## config.mk

```make
export PLATFORM = ihp-sg13g2
export DESIGN_NAME = alu_md
export DESIGN_NICKNAME = d
export VERILOG_FILES = /design/src/rtl/alu_md.sv
export SDC_FILE = /design/constraint.sdc
export NUM_CORES = 1
export LEC_CHECK = 0
export ABC_AREA = 0
export BUFFER_PORTS_ARGS = -buffer_cell sg13g2_buf_2
export CAP_MARGIN = 10
export CELL_PAD_IN_SITES_DETAIL_PLACEMENT = 1
export CELL_PAD_IN_SITES_GLOBAL_PLACEMENT = 1
export CORE_MARGIN = 24
export CORE_UTILIZATION = 53
export DETAILED_ROUTE_END_ITERATION = 12
export MAX_ROUTING_LAYER = Metal4
export PLACE_DENSITY = 0.88
export SYNTH_ARGS = -nofsm -noshare
export SYNTH_HDL_FRONTEND = slang
export SYNTH_SLANG_ARGS = --single-unit
```

## constraint.sdc

```tcl
create_clock -name CLK -period 11.2 [get_ports CLK]
set_input_delay 2.24 -clock CLK [delete_from_list [all_inputs] [get_ports CLK]]
set_output_delay 2.24 -clock CLK [all_outputs]
set_load 0.005 [all_outputs]
```

## src/rtl/alu_md.sv

```systemverilog
// Single-cycle ALU plus iterative shift-add multiplier and restoring divider.
// Multi-cycle ops iterate once per cycle in CALC; every result is presented for one cycle in DONE.
module alu_md #(
    parameter int WIDTH = 32
) (
    input  logic             CLK,
    input  logic             nRST,
    input  logic             start,
    input  logic [3:0]       op,
    input  logic [WIDTH-1:0] portA,
    input  logic [WIDTH-1:0] portB,
    output logic             busy,
    output logic             done,
    output logic [WIDTH-1:0] outputport,
    output logic [WIDTH-1:0] hi,
    output logic             zero,
    output logic             negative,
    output logic             overflow
);

    localparam int SW = $clog2(WIDTH);
    localparam int CW = SW + 1;

    localparam logic [3:0] OP_SLL   = 4'd0;
    localparam logic [3:0] OP_SRL   = 4'd1;
    localparam logic [3:0] OP_ADD   = 4'd2;
    localparam logic [3:0] OP_SUB   = 4'd3;
    localparam logic [3:0] OP_AND   = 4'd4;
    localparam logic [3:0] OP_OR    = 4'd5;
    localparam logic [3:0] OP_XOR   = 4'd6;
    localparam logic [3:0] OP_NOR   = 4'd7;
    localparam logic [3:0] OP_SLT   = 4'd8;
    localparam logic [3:0] OP_SLTU  = 4'd9;
    localparam logic [3:0] OP_MULT  = 4'd10;
    localparam logic [3:0] OP_MULTU = 4'd11;
    localparam logic [3:0] OP_DIV   = 4'd12;
    localparam logic [3:0] OP_DIVU  = 4'd13;

    localparam logic [WIDTH-1:0] MIN_NEG = {1'b1, {(WIDTH-1){1'b0}}};

    typedef enum logic [1:0] {IDLE, CALC, DONE} state_t;

    state_t               state_q, state_d;
    logic [CW-1:0]        cnt_q, cnt_d;
    logic [3:0]           op_q, op_d;
    logic [WIDTH-1:0]     a_q, a_d, b_q, b_d;
    logic [2*WIDTH-1:0]   acc_q, acc_d;
    logic [WIDTH-1:0]     out_q, out_d, hi_q, hi_d;
    logic                 ovf_q, ovf_d;

    logic accept, last, op_multi, op_signed_in;
    logic q_signed, a_neg, b_neg, q_is_div;
    logic [WIDTH-1:0] a_mag_in, b_mag;

    assign accept       = start && (state_q != CALC);
    assign last         = (state_q == CALC) && (cnt_q == CW'(WIDTH - 1));
    assign op_multi     = (op >= OP_MULT) && (op <= OP_DIVU);
    assign op_signed_in = (op == OP_MULT) || (op == OP_DIV);
    assign a_mag_in     = (op_signed_in && portA[WIDTH-1]) ? -portA : portA;

    // The iteration works on magnitudes; signs are reapplied when the result is registered.
    assign q_signed = (op_q == OP_MULT) || (op_q == OP_DIV);
    assign q_is_div = (op_q == OP_DIV) || (op_q == OP_DIVU);
    assign a_neg    = q_signed && a_q[WIDTH-1];
    assign b_neg    = q_signed && b_q[WIDTH-1];
    assign b_mag    = b_neg ? -b_q : b_q;

    // State register
    // NOTE: sequential state uses non-blocking assignments so every flop samples pre-edge values.
    always_ff @(posedge CLK or negedge nRST) begin
        if (!nRST) state_q <= IDLE;
        else       state_q <= state_d;
    end

    // Next-state logic
    always_comb begin
        state_d = state_q;
        case (state_q)
            IDLE, DONE: begin
                if (start) state_d = op_multi ? CALC : DONE;
                else       state_d = IDLE;
            end
            CALC:    if (last) state_d = DONE;
            default: state_d = IDLE;
        endcase
    end

    // Outputs
    always_comb begin
        busy = (state_q == CALC);
        done = (state_q == DONE);
    end

    // One multiply or divide step
    logic [2*WIDTH-1:0] acc_step;
    logic [WIDTH:0]     mul_sum, rem_sh, trial;

    always_comb begin
        mul_sum = {1'b0, acc_q[2*WIDTH-1:WIDTH]} + (acc_q[0] ? {1'b0, b_mag} : '0);
        rem_sh  = {acc_q[2*WIDTH-1:WIDTH], acc_q[WIDTH-1]};
        trial   = rem_sh - {1'b0, b_mag};
        if (!q_is_div)
            acc_step = {mul_sum, acc_q[WIDTH-1:1]};
        else if (!trial[WIDTH])
            acc_step = {trial[WIDTH-1:0], acc_q[WIDTH-2:0], 1'b1};
        else
            acc_step = {rem_sh[WIDTH-1:0], acc_q[WIDTH-2:0], 1'b0};
    end

    // Single-cycle result
    logic [WIDTH-1:0] alu_res;
    logic             alu_ovf;

    always_comb begin
        // NOTE: every always_comb output gets a default first so no path infers a latch.
        alu_res = '0;
        alu_ovf = 1'b0;
        case (op)
            OP_SLL:  alu_res = portA << portB[SW-1:0];
            OP_SRL:  alu_res = portA >> portB[SW-1:0];
            OP_ADD: begin
                alu_res = portA + portB;
                alu_ovf = (portA[WIDTH-1] == portB[WIDTH-1]) && (alu_res[WIDTH-1] != portA[WIDTH-1]);
            end
            OP_SUB: begin
                alu_res = portA - portB;
                alu_ovf = (portA[WIDTH-1] != portB[WIDTH-1]) && (alu_res[WIDTH-1] != portA[WIDTH-1]);
            end
            OP_AND:  alu_res = portA & portB;
            OP_OR:   alu_res = portA | portB;
            OP_XOR:  alu_res = portA ^ portB;
            OP_NOR:  alu_res = ~(portA | portB);
            OP_SLT:  alu_res = {{(WIDTH-1){1'b0}}, ($signed(portA) < $signed(portB))};
            OP_SLTU: alu_res = {{(WIDTH-1){1'b0}}, (portA < portB)};
            default: alu_res = '0;
        endcase
    end

    // Datapath next-state
    logic [2*WIDTH-1:0] prod;
    logic [WIDTH-1:0]   quo, rem;

    always_comb begin
        cnt_d = cnt_q;
        op_d  = op_q;
        a_d   = a_q;
        b_d   = b_q;
        acc_d = acc_q;
        out_d = out_q;
        hi_d  = hi_q;
        ovf_d = ovf_q;
        prod  = (a_neg ^ b_neg) ? -acc_step : acc_step;
        quo   = (a_neg ^ b_neg) ? -acc_step[WIDTH-1:0] : acc_step[WIDTH-1:0];
        rem   = a_neg ? -acc_step[2*WIDTH-1:WIDTH] : acc_step[2*WIDTH-1:WIDTH];

        if (accept) begin
            op_d  = op;
            a_d   = portA;
            b_d   = portB;
            cnt_d = '0;
            if (op_multi) begin
                acc_d = {{WIDTH{1'b0}}, a_mag_in};
            end else begin
                out_d = alu_res;
                ovf_d = alu_ovf;
            end
        end else if (state_q == CALC) begin
            acc_d = acc_step;
            cnt_d = cnt_q + CW'(1);
            if (last) begin
                if (!q_is_div) begin
                    hi_d  = prod[2*WIDTH-1:WIDTH];
                    out_d = prod[WIDTH-1:0];
                    ovf_d = 1'b0;
                end else if (b_q == '0) begin
                    out_d = '1;
                    hi_d  = a_q;
                    ovf_d = 1'b1;
                end else begin
                    out_d = quo;
                    hi_d  = rem;
                    ovf_d = (op_q == OP_DIV) && (a_q == MIN_NEG) && (b_q == '1);
                end
            end
        end
    end

    always_ff @(posedge CLK or negedge nRST) begin
        if (!nRST) begin
            cnt_q <= '0;
            op_q  <= '0;
            a_q   <= '0;
            b_q   <= '0;
            acc_q <= '0;
            out_q <= '0;
            hi_q  <= '0;
            ovf_q <= 1'b0;
        end else begin
            cnt_q <= cnt_d;
            op_q  <= op_d;
            a_q   <= a_d;
            b_q   <= b_d;
            acc_q <= acc_d;
            out_q <= out_d;
            hi_q  <= hi_d;
            ovf_q <= ovf_d;
        end
    end

    assign outputport = out_q;
    assign hi         = hi_q;
    assign overflow   = ovf_q;
    assign zero       = (out_q == '0);
    assign negative   = out_q[WIDTH-1];

endmodule

```

==> flow_metrics.env, run 1 <==
export IMPL_drive_above_1_share_pct=4.90
export IMPL_grt_max_degree=9
export IMPL_area_delta_synth_final_pct=0.973
export IMPL_p_seq_share_pct=30.9
export IMPL_cts_sinks=205
export IMPL_outcome="finished, final reports clean"
export IMPL_p_clk_share_pct=15.1
export IMPL_core_sq_mm=0.0945
export IMPL_die_width_microns=357
export IMPL_crit_type="primary input to flip-flop"
export IMPL_dr_pass1_iters=5
export IMPL_drv_slew=0
export IMPL_tns_ps=0
export IMPL_gp_congestion=0.780
export IMPL_drt_iter0_drc=3732
export IMPL_nWellTaps=0
export IMPL_synthesis_nets=4372
export IMPL_swShare_pct=44.6
export IMPL_total_power_mw=4.54
export IMPL_clk_pin_slew_ps=30
export IMPL_end_kind="flip-flop"
export IMPL_crit_required_ps=11320
export IMPL_min_delay_path_depth=2
export IMPL_maxCapViolCount=0
export IMPL_antennaDiodeCount=0
export IMPL_grt_util_all_layers_pct=22.9
export IMPL_cts_resized=0
export IMPL_cts_max_level=2
export IMPL_io_buffers=139
export IMPL_worstSetupStartpointType="primary input"
export IMPL_finalHoldViolations=0
export IMPL_grt_ovfl_total=0
export IMPL_p_leak_nw=2450
export IMPL_stdcell_count=4289
export IMPL_cp_arrival_ps=7360
export IMPL_slew_headroom_pct=69.1
export IMPL_clock_latency_ps=260
export IMPL_cts_inserted_buffers=31
export IMPL_wl_microns=169000
export IMPL_postCtsHoldBufs=0
export IMPL_rows=81
export IMPL_dp_hpwl_microns=134000
export IMPL_vias=33900
export IMPL_antenna_found_initial=0
export IMPL_finalCritPeriodShare_pct=64.7
export IMPL_whs_ps=283
export IMPL_die_h_microns=357
export IMPL_fmax_mhz=138
export IMPL_grt_pass1_vias=31500
export IMPL_fin_crit_ps=7240
export IMPL_final_common_cell="o21ai_1"
export IMPL_internal_power_mw=2.51
export IMPL_cts_root_buf="buf_16"
export IMPL_ioPinCount=140
export IMPL_p_switching_mw=2.02
export IMPL_syn_area_sq_mm=0.0505
export IMPL_yosys_register_bits=205
export IMPL_die_area_sq_mm=0.127
export IMPL_final_cell_mix="o21ai_1 (540), nand2_1 (484), nor2_1 (436)"
export IMPL_floorplan_initialDensity_pct=53.5
export IMPL_drcViolationCount=0
export IMPL_ys_types=40
export IMPL_cts_setup_buffers=0
export IMPL_hp_class="flip-flop to flip-flop"
export IMPL_finClkSkew_ps=11.2
export IMPL_ir_drop_v=0.00230
export IMPL_dp_slack_ps=3890
export IMPL_reg2regPathDepth=23
export IMPL_final_fill_count=7239
export IMPL_wl_per_cell_microns=39.3
export IMPL_worst_slack_ps=3960
export IMPL_worst_pin_slew_ps=774
export IMPL_dp_cells=4254
export IMPL_setup_viol=0
export IMPL_tritoncts="done"
export IMPL_num_nets_final=4358
export IMPL_avgSynthCellArea_sq_um=11.7
export IMPL_p_per_area_mw_per_mm2=88.9
export IMPL_drv_fanout=0
export IMPL_cp_max_fo=8
export IMPL_rsz0062_at_grt="no"
export IMPL_via_per_inst=7.91
export IMPL_ant_nets=0
export IMPL_syn_inst=4301
export IMPL_grt_first_pass_wirelength_microns=247000
export IMPL_clockBufferDepth=3
export IMPL_pwr_share_comb_pct=54.0
export IMPL_yosysSeqAreaShare_pct=19.9
export IMPL_ys_warn_count=1
-- metal layers --
| layer | vias to the layer above | wire length (microns) | track usage (%) |
|---|---|---|---|
| Metal4 | 0 | 21600 | 2.49 |
| Metal5 | - | 0 | - |
| Metal1 | 14900 | - | - |
| Metal3 | 2582 | 67400 | 23.1 |
| Metal2 | 16500 | 79600 | 43.0 |
-- through the flow --
| step | util, % | area [sq um] |
|---|---|---|
| finish | 54.0 | 51000 |
| global placement | 52.4 | 49500 |
| global route | 54.0 | 51000 |
| CTS | 54.0 | 51000 |
| floorplan | - | 50500 |
| detailed placement | 52.4 | 49500 |
-- critical path, stage by stage --
cell and delay [ps]:
buf_2 90, buf_1 140, buf_1 170, nor2_1 170, a221oi_1 90, nor4_1 520, o21ai_1 380, nor4_1 300
nor3_1 120, o21ai_1 170, a22oi_1 190, o21ai_1 150, and3_1 200, a221oi_1 100, nor4_1 450, a22oi_1 190
nor3_2 230, a221oi_1 170, o21ai_1 170, a221oi_1 120, o21ai_1 270, a221oi_1 140, or4_1 270, mux2_1 150
a221oi_1 70, nor3_1 110
-- area by class of cell --
class                           count  area, sq um  share of cell area, %
Clock buffer                       33         1500                   2.93
Clock inverter                      2         12.7                 0.0249
Inverter                          143          784                   1.54
Multi-Input combinational cell   3354        34400                   67.5
Sequential cell                   205        10000                   19.7
Timing Repair Buffer              552         4260                   8.35
-- cells in the mapped netlist, drive strengths merged --
master  instances  area, sq um
a21oi         308         2820
inv           143          784
mux4            2         76.2
mux2          182         3300
nor4           70          914
nand2b         68          617
o21ai         540         4900
buf           599         5280
and4           16          232
nor3          143         1380
xor2           88         1280
and2           81          737
or2            38          345
or4            17          247
a221oi        135         1960
nor2          437         3180
a21o           64          815
xnor2         246         3570
nor2b          49          445
nand3b         26          330
nand2         485         3520
a22oi         128         1390
nand4          56          610
dfrbpq        205        10000
and3           22          279
or3            25          318
nand3         128         1160
-- state kept, by name, indices dropped and copies added, names as in the netlist --
register / count
overflow: 1
hi: 32
cnt_q: 6
outputport: 32
state_q: 2
op_q: 4
acc_q: 64
a_q: 32
b_q: 32
-- cell families (layout without fill, tap and decap cells) --
family	Yosys count	in the layout	synth area share (%)
AOI/OAI and AO/OA	1175	1175	23.5
DFF	205	205	19.9
and+or+nand+nor	1661	1661	28.3
muxes	184	184	6.69
xor gates and xnor gates	334	334	9.60
buffers and inverters	742	730	12.0
-- worst paths after layout --
kind | start | endpoint | slack, ps
worst max-delay path | portB[1] | overflow$_DFFE_PN0P_ | 3960
worst min-delay path | hi[20]$_DFFE_PN0P_ | hi[20]$_DFFE_PN0P_ | 280
worst max register to register | b_q[31]$_DFFE_PN0P_ | hi[18]$_DFFE_PN0P_ | 4330
worst min register to register | hi[20]$_DFFE_PN0P_ | hi[20]$_DFFE_PN0P_ | 280
max in group asynchronous | nRST | b_q[12]$_DFFE_PN0P_ | 7570
min in group asynchronous | nRST | hi[24]$_DFFE_PN0P_ | 2420
-- power groups by stage --
stage	Sequential, mW	Clock (mW)	Combinational, mW
2_1_floorplan	1.29	0	1.85
3_3_place_gp	1.39	0	2.26
3_5_place_dp	1.40	0	2.32
4_1_cts	1.39	0.671	2.38
5_1_grt	1.41	0.697	2.63
6_report	1.40	0.683	2.45
No activity file was read; power rests on OpenSTA's default activity.
==> inputs of run 2 (changes only) <==
- CORE_UTILIZATION: 53 -> 49
- PLACE_DENSITY: 0.88 -> 0.82
- clock period: 11.2 -> 7.1 ns (I/O delays scaled with it)
==> run 2 against run 1 <==
Net effect:
- critical path type unchanged
- worst hold slack worse by 3.7 ps
- sequential power up 58%
- non-clock buffer count up 2
- largest power group unchanged
- utilization down 3.9 points
- setup slack worse by 3200 ps
==> flow_metrics.env, run 2 (same netlist as run 1, synthesis figures left out) <==
export IMPL_wl_per_cell_microns=37.7
export IMPL_setup_viol=0
export IMPL_fmax_mhz=157
export IMPL_crit_type="primary input to flip-flop"
export IMPL_floorplan_initialDensity_pct=49.6
export IMPL_cp_arrival_ps=6460
export IMPL_p_seq_share_pct=31.4
export IMPL_drv_slew=0
export IMPL_die_area_sq_mm=0.136
export IMPL_outcome="finished, final reports clean"
export IMPL_ant_nets=0
export IMPL_whs_ps=279
export IMPL_fin_util_pct=50.1
export IMPL_vias=32500
export IMPL_slew_headroom_pct=72.3
export IMPL_clockBufferDepth=3
export IMPL_internal_power_mw=3.97
export IMPL_metal4_length_microns=17200
export IMPL_core_sq_mm=0.102
export IMPL_clk_pin_slew_ps=30
export IMPL_ioPinCount=140
export IMPL_crit_required_ps=7210
export IMPL_cts_sinks=205
export IMPL_antennaDiodeCount=0
export IMPL_via_per_inst=7.57
export IMPL_die_h_microns=369
export IMPL_p_clk_share_pct=15.0
export IMPL_tns_ps=0
export IMPL_clock_latency_ps=260
export IMPL_wl_metal2_microns=79600
export IMPL_grt_ovfl_total=0
export IMPL_dp_hpwl_microns=134000
export IMPL_largest_register_ffs=64
export IMPL_cts_inserted_buffers=31
export IMPL_fin_crit_ps=6350
export IMPL_p_per_area_mw_per_mm2=138
export IMPL_rsz0062_at_grt="no"
export IMPL_cts_setup_buffers=0
export IMPL_nWellTaps=0
export IMPL_grt_pass1_vias=30500
export IMPL_cp_max_fo=8
export IMPL_cts_root_buf="buf_16"
export IMPL_finalCritPeriodShare_pct=89.5
export IMPL_num_nets_final=4360
export IMPL_cts_max_level=2
export IMPL_cts_resized=0
export IMPL_end_kind="flip-flop"
export IMPL_postCtsHoldBufs=0
export IMPL_stdcell_count=4290
export IMPL_wl_metal3_microns=65100
export IMPL_area_delta_synth_final_pct=1.02
export IMPL_worstSetupStartpointType="primary input"
export IMPL_drt_iter0_drc=2860
export IMPL_dp_cells=4256
export IMPL_ir_drop_v=0.00596
export IMPL_grt_first_pass_wirelength_microns=236000
export IMPL_pwr_share_comb_pct=53.7
export IMPL_finalHoldViolations=0
export IMPL_wl_microns=162000
export IMPL_finClkSkew_ps=9.37
export IMPL_top_register="acc_q"
export IMPL_worst_pin_slew_ps=695
export IMPL_gp_congestion=0.748
export IMPL_p_leak_nw=2920
export IMPL_tritoncts="done"
export IMPL_dr_max_layer_used="Metal4"
export IMPL_maxCapViolCount=0
export IMPL_hp_class="flip-flop to flip-flop"
export IMPL_worst_slack_ps=748
export IMPL_antenna_found_initial=0
export IMPL_final_cell_mix="o21ai_1 (540), nand2_1 (484), nor2_1 (436)"
export IMPL_dp_slack_ps=764
export IMPL_drcViolationCount=0
export IMPL_die_width_microns=369
export IMPL_drv_fanout=0
export IMPL_dr_pass1_iters=5
export IMPL_place_area_sq_mm=0.0495
export IMPL_grt_util_all_layers_pct=20.4
export IMPL_p_switching_mw=3.07
export IMPL_drive_above_1_share_pct=4.90
export IMPL_total_power_mw=7.04
export IMPL_rows=84
export IMPL_final_cell_area_sq_mm=0.0510
export IMPL_final_common_cell="o21ai_1"
export IMPL_grt_max_degree=9
export IMPL_swShare_pct=43.6
export IMPL_io_buffers=139
-- run 2: final cells by class --
type	count	area, sq um
fill	7845	50800
multi-input combinational	3354	34400
sequential	205	10000
timing repair buffer	554	4270
clock buffer	34	1520
inverter	143	784
-- run 2: path summary, 6_finish.rpt --
check	start	slack, ps	cells after the start	endpoint
max	portB[1]	750	25	outputport[31]$_DFFE_PN0P_
min	hi[21]$_DFFE_PN0P_	280	2	hi[21]$_DFFE_PN0P_
max reg2reg	b_q[31]$_DFFE_PN0P_	820	25	hi[28]$_DFFE_PN0P_
min reg2reg	hi[21]$_DFFE_PN0P_	280	2	hi[21]$_DFFE_PN0P_
max in group asynchronous	nRST	4520	6	outputport[25]$_DFFE_PN0P_
min in group asynchronous	nRST	1560	2	acc_q[61]$_DFFE_PN0P_
-- run 2: metal layers --
metal   vias up  track usage [%]
Metal5        -                -
Metal4        0             2.18
Metal3     1891             20.9
Metal2    15700             38.2
Metal1    14900                -
-- run 2: worst max-delay path, stage by stage --
cell and delay (ps):
buf_2 80, buf_1 140, nor2_1 180, a221oi_1 90
nor4_1 560, o21ai_1 370, nor4_1 310, nor3_1 120
o21ai_1 160, a22oi_1 200, nand3b_1 170, nand3_1 140
a221oi_1 110, nor4_1 420, a22oi_1 180, nor3_2 260
a221oi_1 190, o21ai_1 180, a221oi_1 130, o21ai_1 270
a221oi_1 150, or4_1 270, xnor2_1 110, a221oi_1 160
a221oi_1 70
-- run 2: power by group through the flow --
stage	clock network, mW	logic, mW	registers (mW)
floorplan	0	2.91	2.04
global placement	0	3.60	2.20
detailed placement	0	3.67	2.21
CTS	1.05	3.71	2.20
global route	1.09	4.10	2.23
finish	1.05	3.78	2.21
==> inputs of run 3 (changes only) <==
- CORE_UTILIZATION: 49 -> 50
- CTS_BUF_LIST: default -> sg13g2_buf_4
- PLACE_DENSITY: 0.82 -> 0.84
==> run 3 against run 2 <==
Net effect:
- final cell count grew 0.82%
- clock skew increased by 16 ps
- utilization increased by 0.39 points
- global-route usage up 0.40 points
- first-iteration DRC count is 3.7% higher
- via count grew 1.0%
- non-clock buffer count up 3
- critical path depth fell by 1
- critical path type is now flip-flop to flip-flop
==> flow_metrics.env, run 3 (same netlist as run 1, synthesis figures left out) <==
export IMPL_setup_viol=0
export IMPL_die_h_microns=366
export IMPL_rsz0062_at_grt="no"
export IMPL_drv_slew=0
export IMPL_cp_max_fo=8
export IMPL_crit_required_ps=7380
export IMPL_top_register="acc_q"
export IMPL_internal_power_mw=3.54
export IMPL_crit_path_end="hi[31]$_DFFE_PN0P_"
export IMPL_clk_pin_slew_ps=50
export IMPL_drcViolationCount=0
export IMPL_vias=32800
export IMPL_p_switching_mw=3.01
export IMPL_cts_setup_buffers=0
export IMPL_drt_iter0_drc=2967
export IMPL_largest_register_ffs=64
export IMPL_pwr_share_comb_pct=57.8
export IMPL_drv_fanout=0
export IMPL_area_delta_synth_final_pct=-0.305
export IMPL_cts_sinks=205
export IMPL_p_leak_nw=2790
export IMPL_postCtsHoldBufs=0
export IMPL_worstSetupStartpointType="flip-flop"
export IMPL_swShare_pct=45.9
export IMPL_clockBufferDepth=3
export IMPL_finClkSkew_ps=25.8
export IMPL_floorplan_initialDensity_pct=50.7
export IMPL_nWellTaps=0
export IMPL_reg2reg_to="hi[31]$_DFFE_PN0P_"
export IMPL_grt_first_pass_wirelength_microns=236000
export IMPL_rrSetupSlack_ps=960
export IMPL_fin_crit_ps=6140
export IMPL_antenna_found_initial=0
export IMPL_dr_pass1_iters=5
export IMPL_final_common_cell="o21ai_1"
export IMPL_tns_ps=0
export IMPL_cp_arrival_ps=6420
export IMPL_gp_congestion=0.768
export IMPL_num_nets_final=4376
export IMPL_final_cell_mix="o21ai_1 (540), nand2_1 (484), nor2_1 (436)"
export IMPL_p_seq_share_pct=33.4
export IMPL_outcome="finished, final reports clean"
export IMPL_ant_nets=0
export IMPL_crit_type="flip-flop to flip-flop"
export IMPL_metal4_length_microns=17600
export IMPL_grt_ovfl_total=0
export IMPL_fmax_mhz=163
export IMPL_reg2regPathDepth=24
export IMPL_via_per_inst=7.59
export IMPL_cts_root_buf="buf_4"
export IMPL_maxCapViolCount=0
export IMPL_die_area_sq_mm=0.134
export IMPL_wl_per_cell_microns=37.1
export IMPL_grt_max_degree=9
export IMPL_ioPinCount=140
export IMPL_dp_slack_ps=761
export IMPL_drive_above_1_share_pct=5.32
export IMPL_startpoint="b_q[1]$_DFFE_PN0P_"
export IMPL_cts_max_level=3
export IMPL_core_sq_mm=0.0997
export IMPL_worst_slack_ps=960
export IMPL_wl_metal3_microns=65400
export IMPL_p_per_area_mw_per_mm2=130
export IMPL_finalHoldViolations=0
export IMPL_slew_headroom_pct=69.9
export IMPL_rows=83
export IMPL_io_buffers=139
export IMPL_worst_pin_slew_ps=754
export IMPL_ir_drop_v=0.00387
export IMPL_p_clk_share_pct=8.8
export IMPL_cts_inserted_buffers=44
export IMPL_finalCritPeriodShare_pct=86.5
export IMPL_die_width_microns=366
export IMPL_cts_resized=0
export IMPL_tritoncts="done"
export IMPL_antennaDiodeCount=0
export IMPL_end_kind="flip-flop"
export IMPL_grt_pass1_vias=30900
export IMPL_dp_hpwl_microns=134000
export IMPL_reg2reg_from="b_q[1]$_DFFE_PN0P_"
export IMPL_wl_microns=161000
export IMPL_grt_util_all_layers_pct=20.8
export IMPL_clock_latency_ps=410
export IMPL_hp_class="flip-flop to flip-flop"
export IMPL_wl_metal2_microns=77600
-- run 3: cell types whose count changed in the layout (fill, tap and decap cells not counted), sizes merged --
cell  previous run  this run
buf            588       606
inv            143       160
-- run 3: per-layer routing --
layer / part of all wire [%] / track usage, %
Metal5: 0 / -
Metal4: 11 / 1.92
Metal3: 41 / 21.7
Metal2: 48 / 38.7
-- run 3: per-stage QoR --
| step | instances | util [%] | power, mW | cell area [sq um] | hold slack, ps |
|---|---|---|---|---|---|
| global route | 4325 | 50.5 | 6.92 | 50400 | 307 |
| detailed placement | 4259 | 49.7 | 5.88 | 49500 | 277 |
| CTS | 4325 | 50.5 | 6.46 | 50400 | 288 |
| floorplan | 4301 | - | 4.95 | 50500 | 268 |
| global placement | 4259 | 49.7 | 5.79 | 49500 | 272 |
| finish | 4325 | 50.5 | 6.55 | 50400 | 285 |
-- run 3: how the worst min path moves through the flow --
stage | from | endpoint | slack, ps | cells after the start
6_report | hi[18]$_DFFE_PN0P_ | hi[18]$_DFFE_PN0P_ | 280 | 2
3_5_place_dp | hi[18]$_DFFE_PN0P_ | hi[18]$_DFFE_PN0P_ | 280 | 2
4_1_cts | hi[18]$_DFFE_PN0P_ | hi[18]$_DFFE_PN0P_ | 290 | 2
3_3_place_gp | hi[0]$_DFFE_PN0P_ | hi[0]$_DFFE_PN0P_ | 270 | 2
2_1_floorplan | a_q[25]$_DFFE_PN0P_ | a_q[25]$_DFFE_PN0P_ | 270 | 2
5_1_grt | hi[11]$_DFFE_PN0P_ | hi[11]$_DFFE_PN0P_ | 310 | 2
-- run 3: final cells by class --
type / count / area [sq um]
Fill cell: 7767 / 49300
Clock buffer: 49 / 711
Multi-Input combinational cell: 3354 / 34400
Inverter: 143 / 784
Clock inverter: 17 / 116
Sequential cell: 205 / 10000
Timing Repair Buffer: 557 / 4290
-- run 3: critical path: stages, from the launching register on --
cell and delay, ps:
dfrbpq_1 270, or3_1 260, buf_1 150, nor4_2 390, o21ai_1 320, nand3_1 120
nand2_1 100, a221oi_1 210, a22oi_1 200, a221oi_1 490, nand3b_1 220, a21o_2 160
o21ai_1 150, o21ai_1 440, a21oi_2 300, a221oi_1 390, and3_2 240, nand4_1 320
nor4_2 480, and2_2 240, nand3b_1 140, o21ai_1 140, xnor2_1 120, a21oi_1 90
a22oi_1 80
-- run 3: power by group through the flow --
stage               clock network [mW]  registers [mW]  logic, mW
CTS                              0.562            2.18       3.71
floorplan                            0            2.04       2.91
global placement                     0            2.20       3.59
finish                           0.574            2.19       3.79
detailed placement                   0            2.20       3.68
global route                     0.611            2.21       4.10
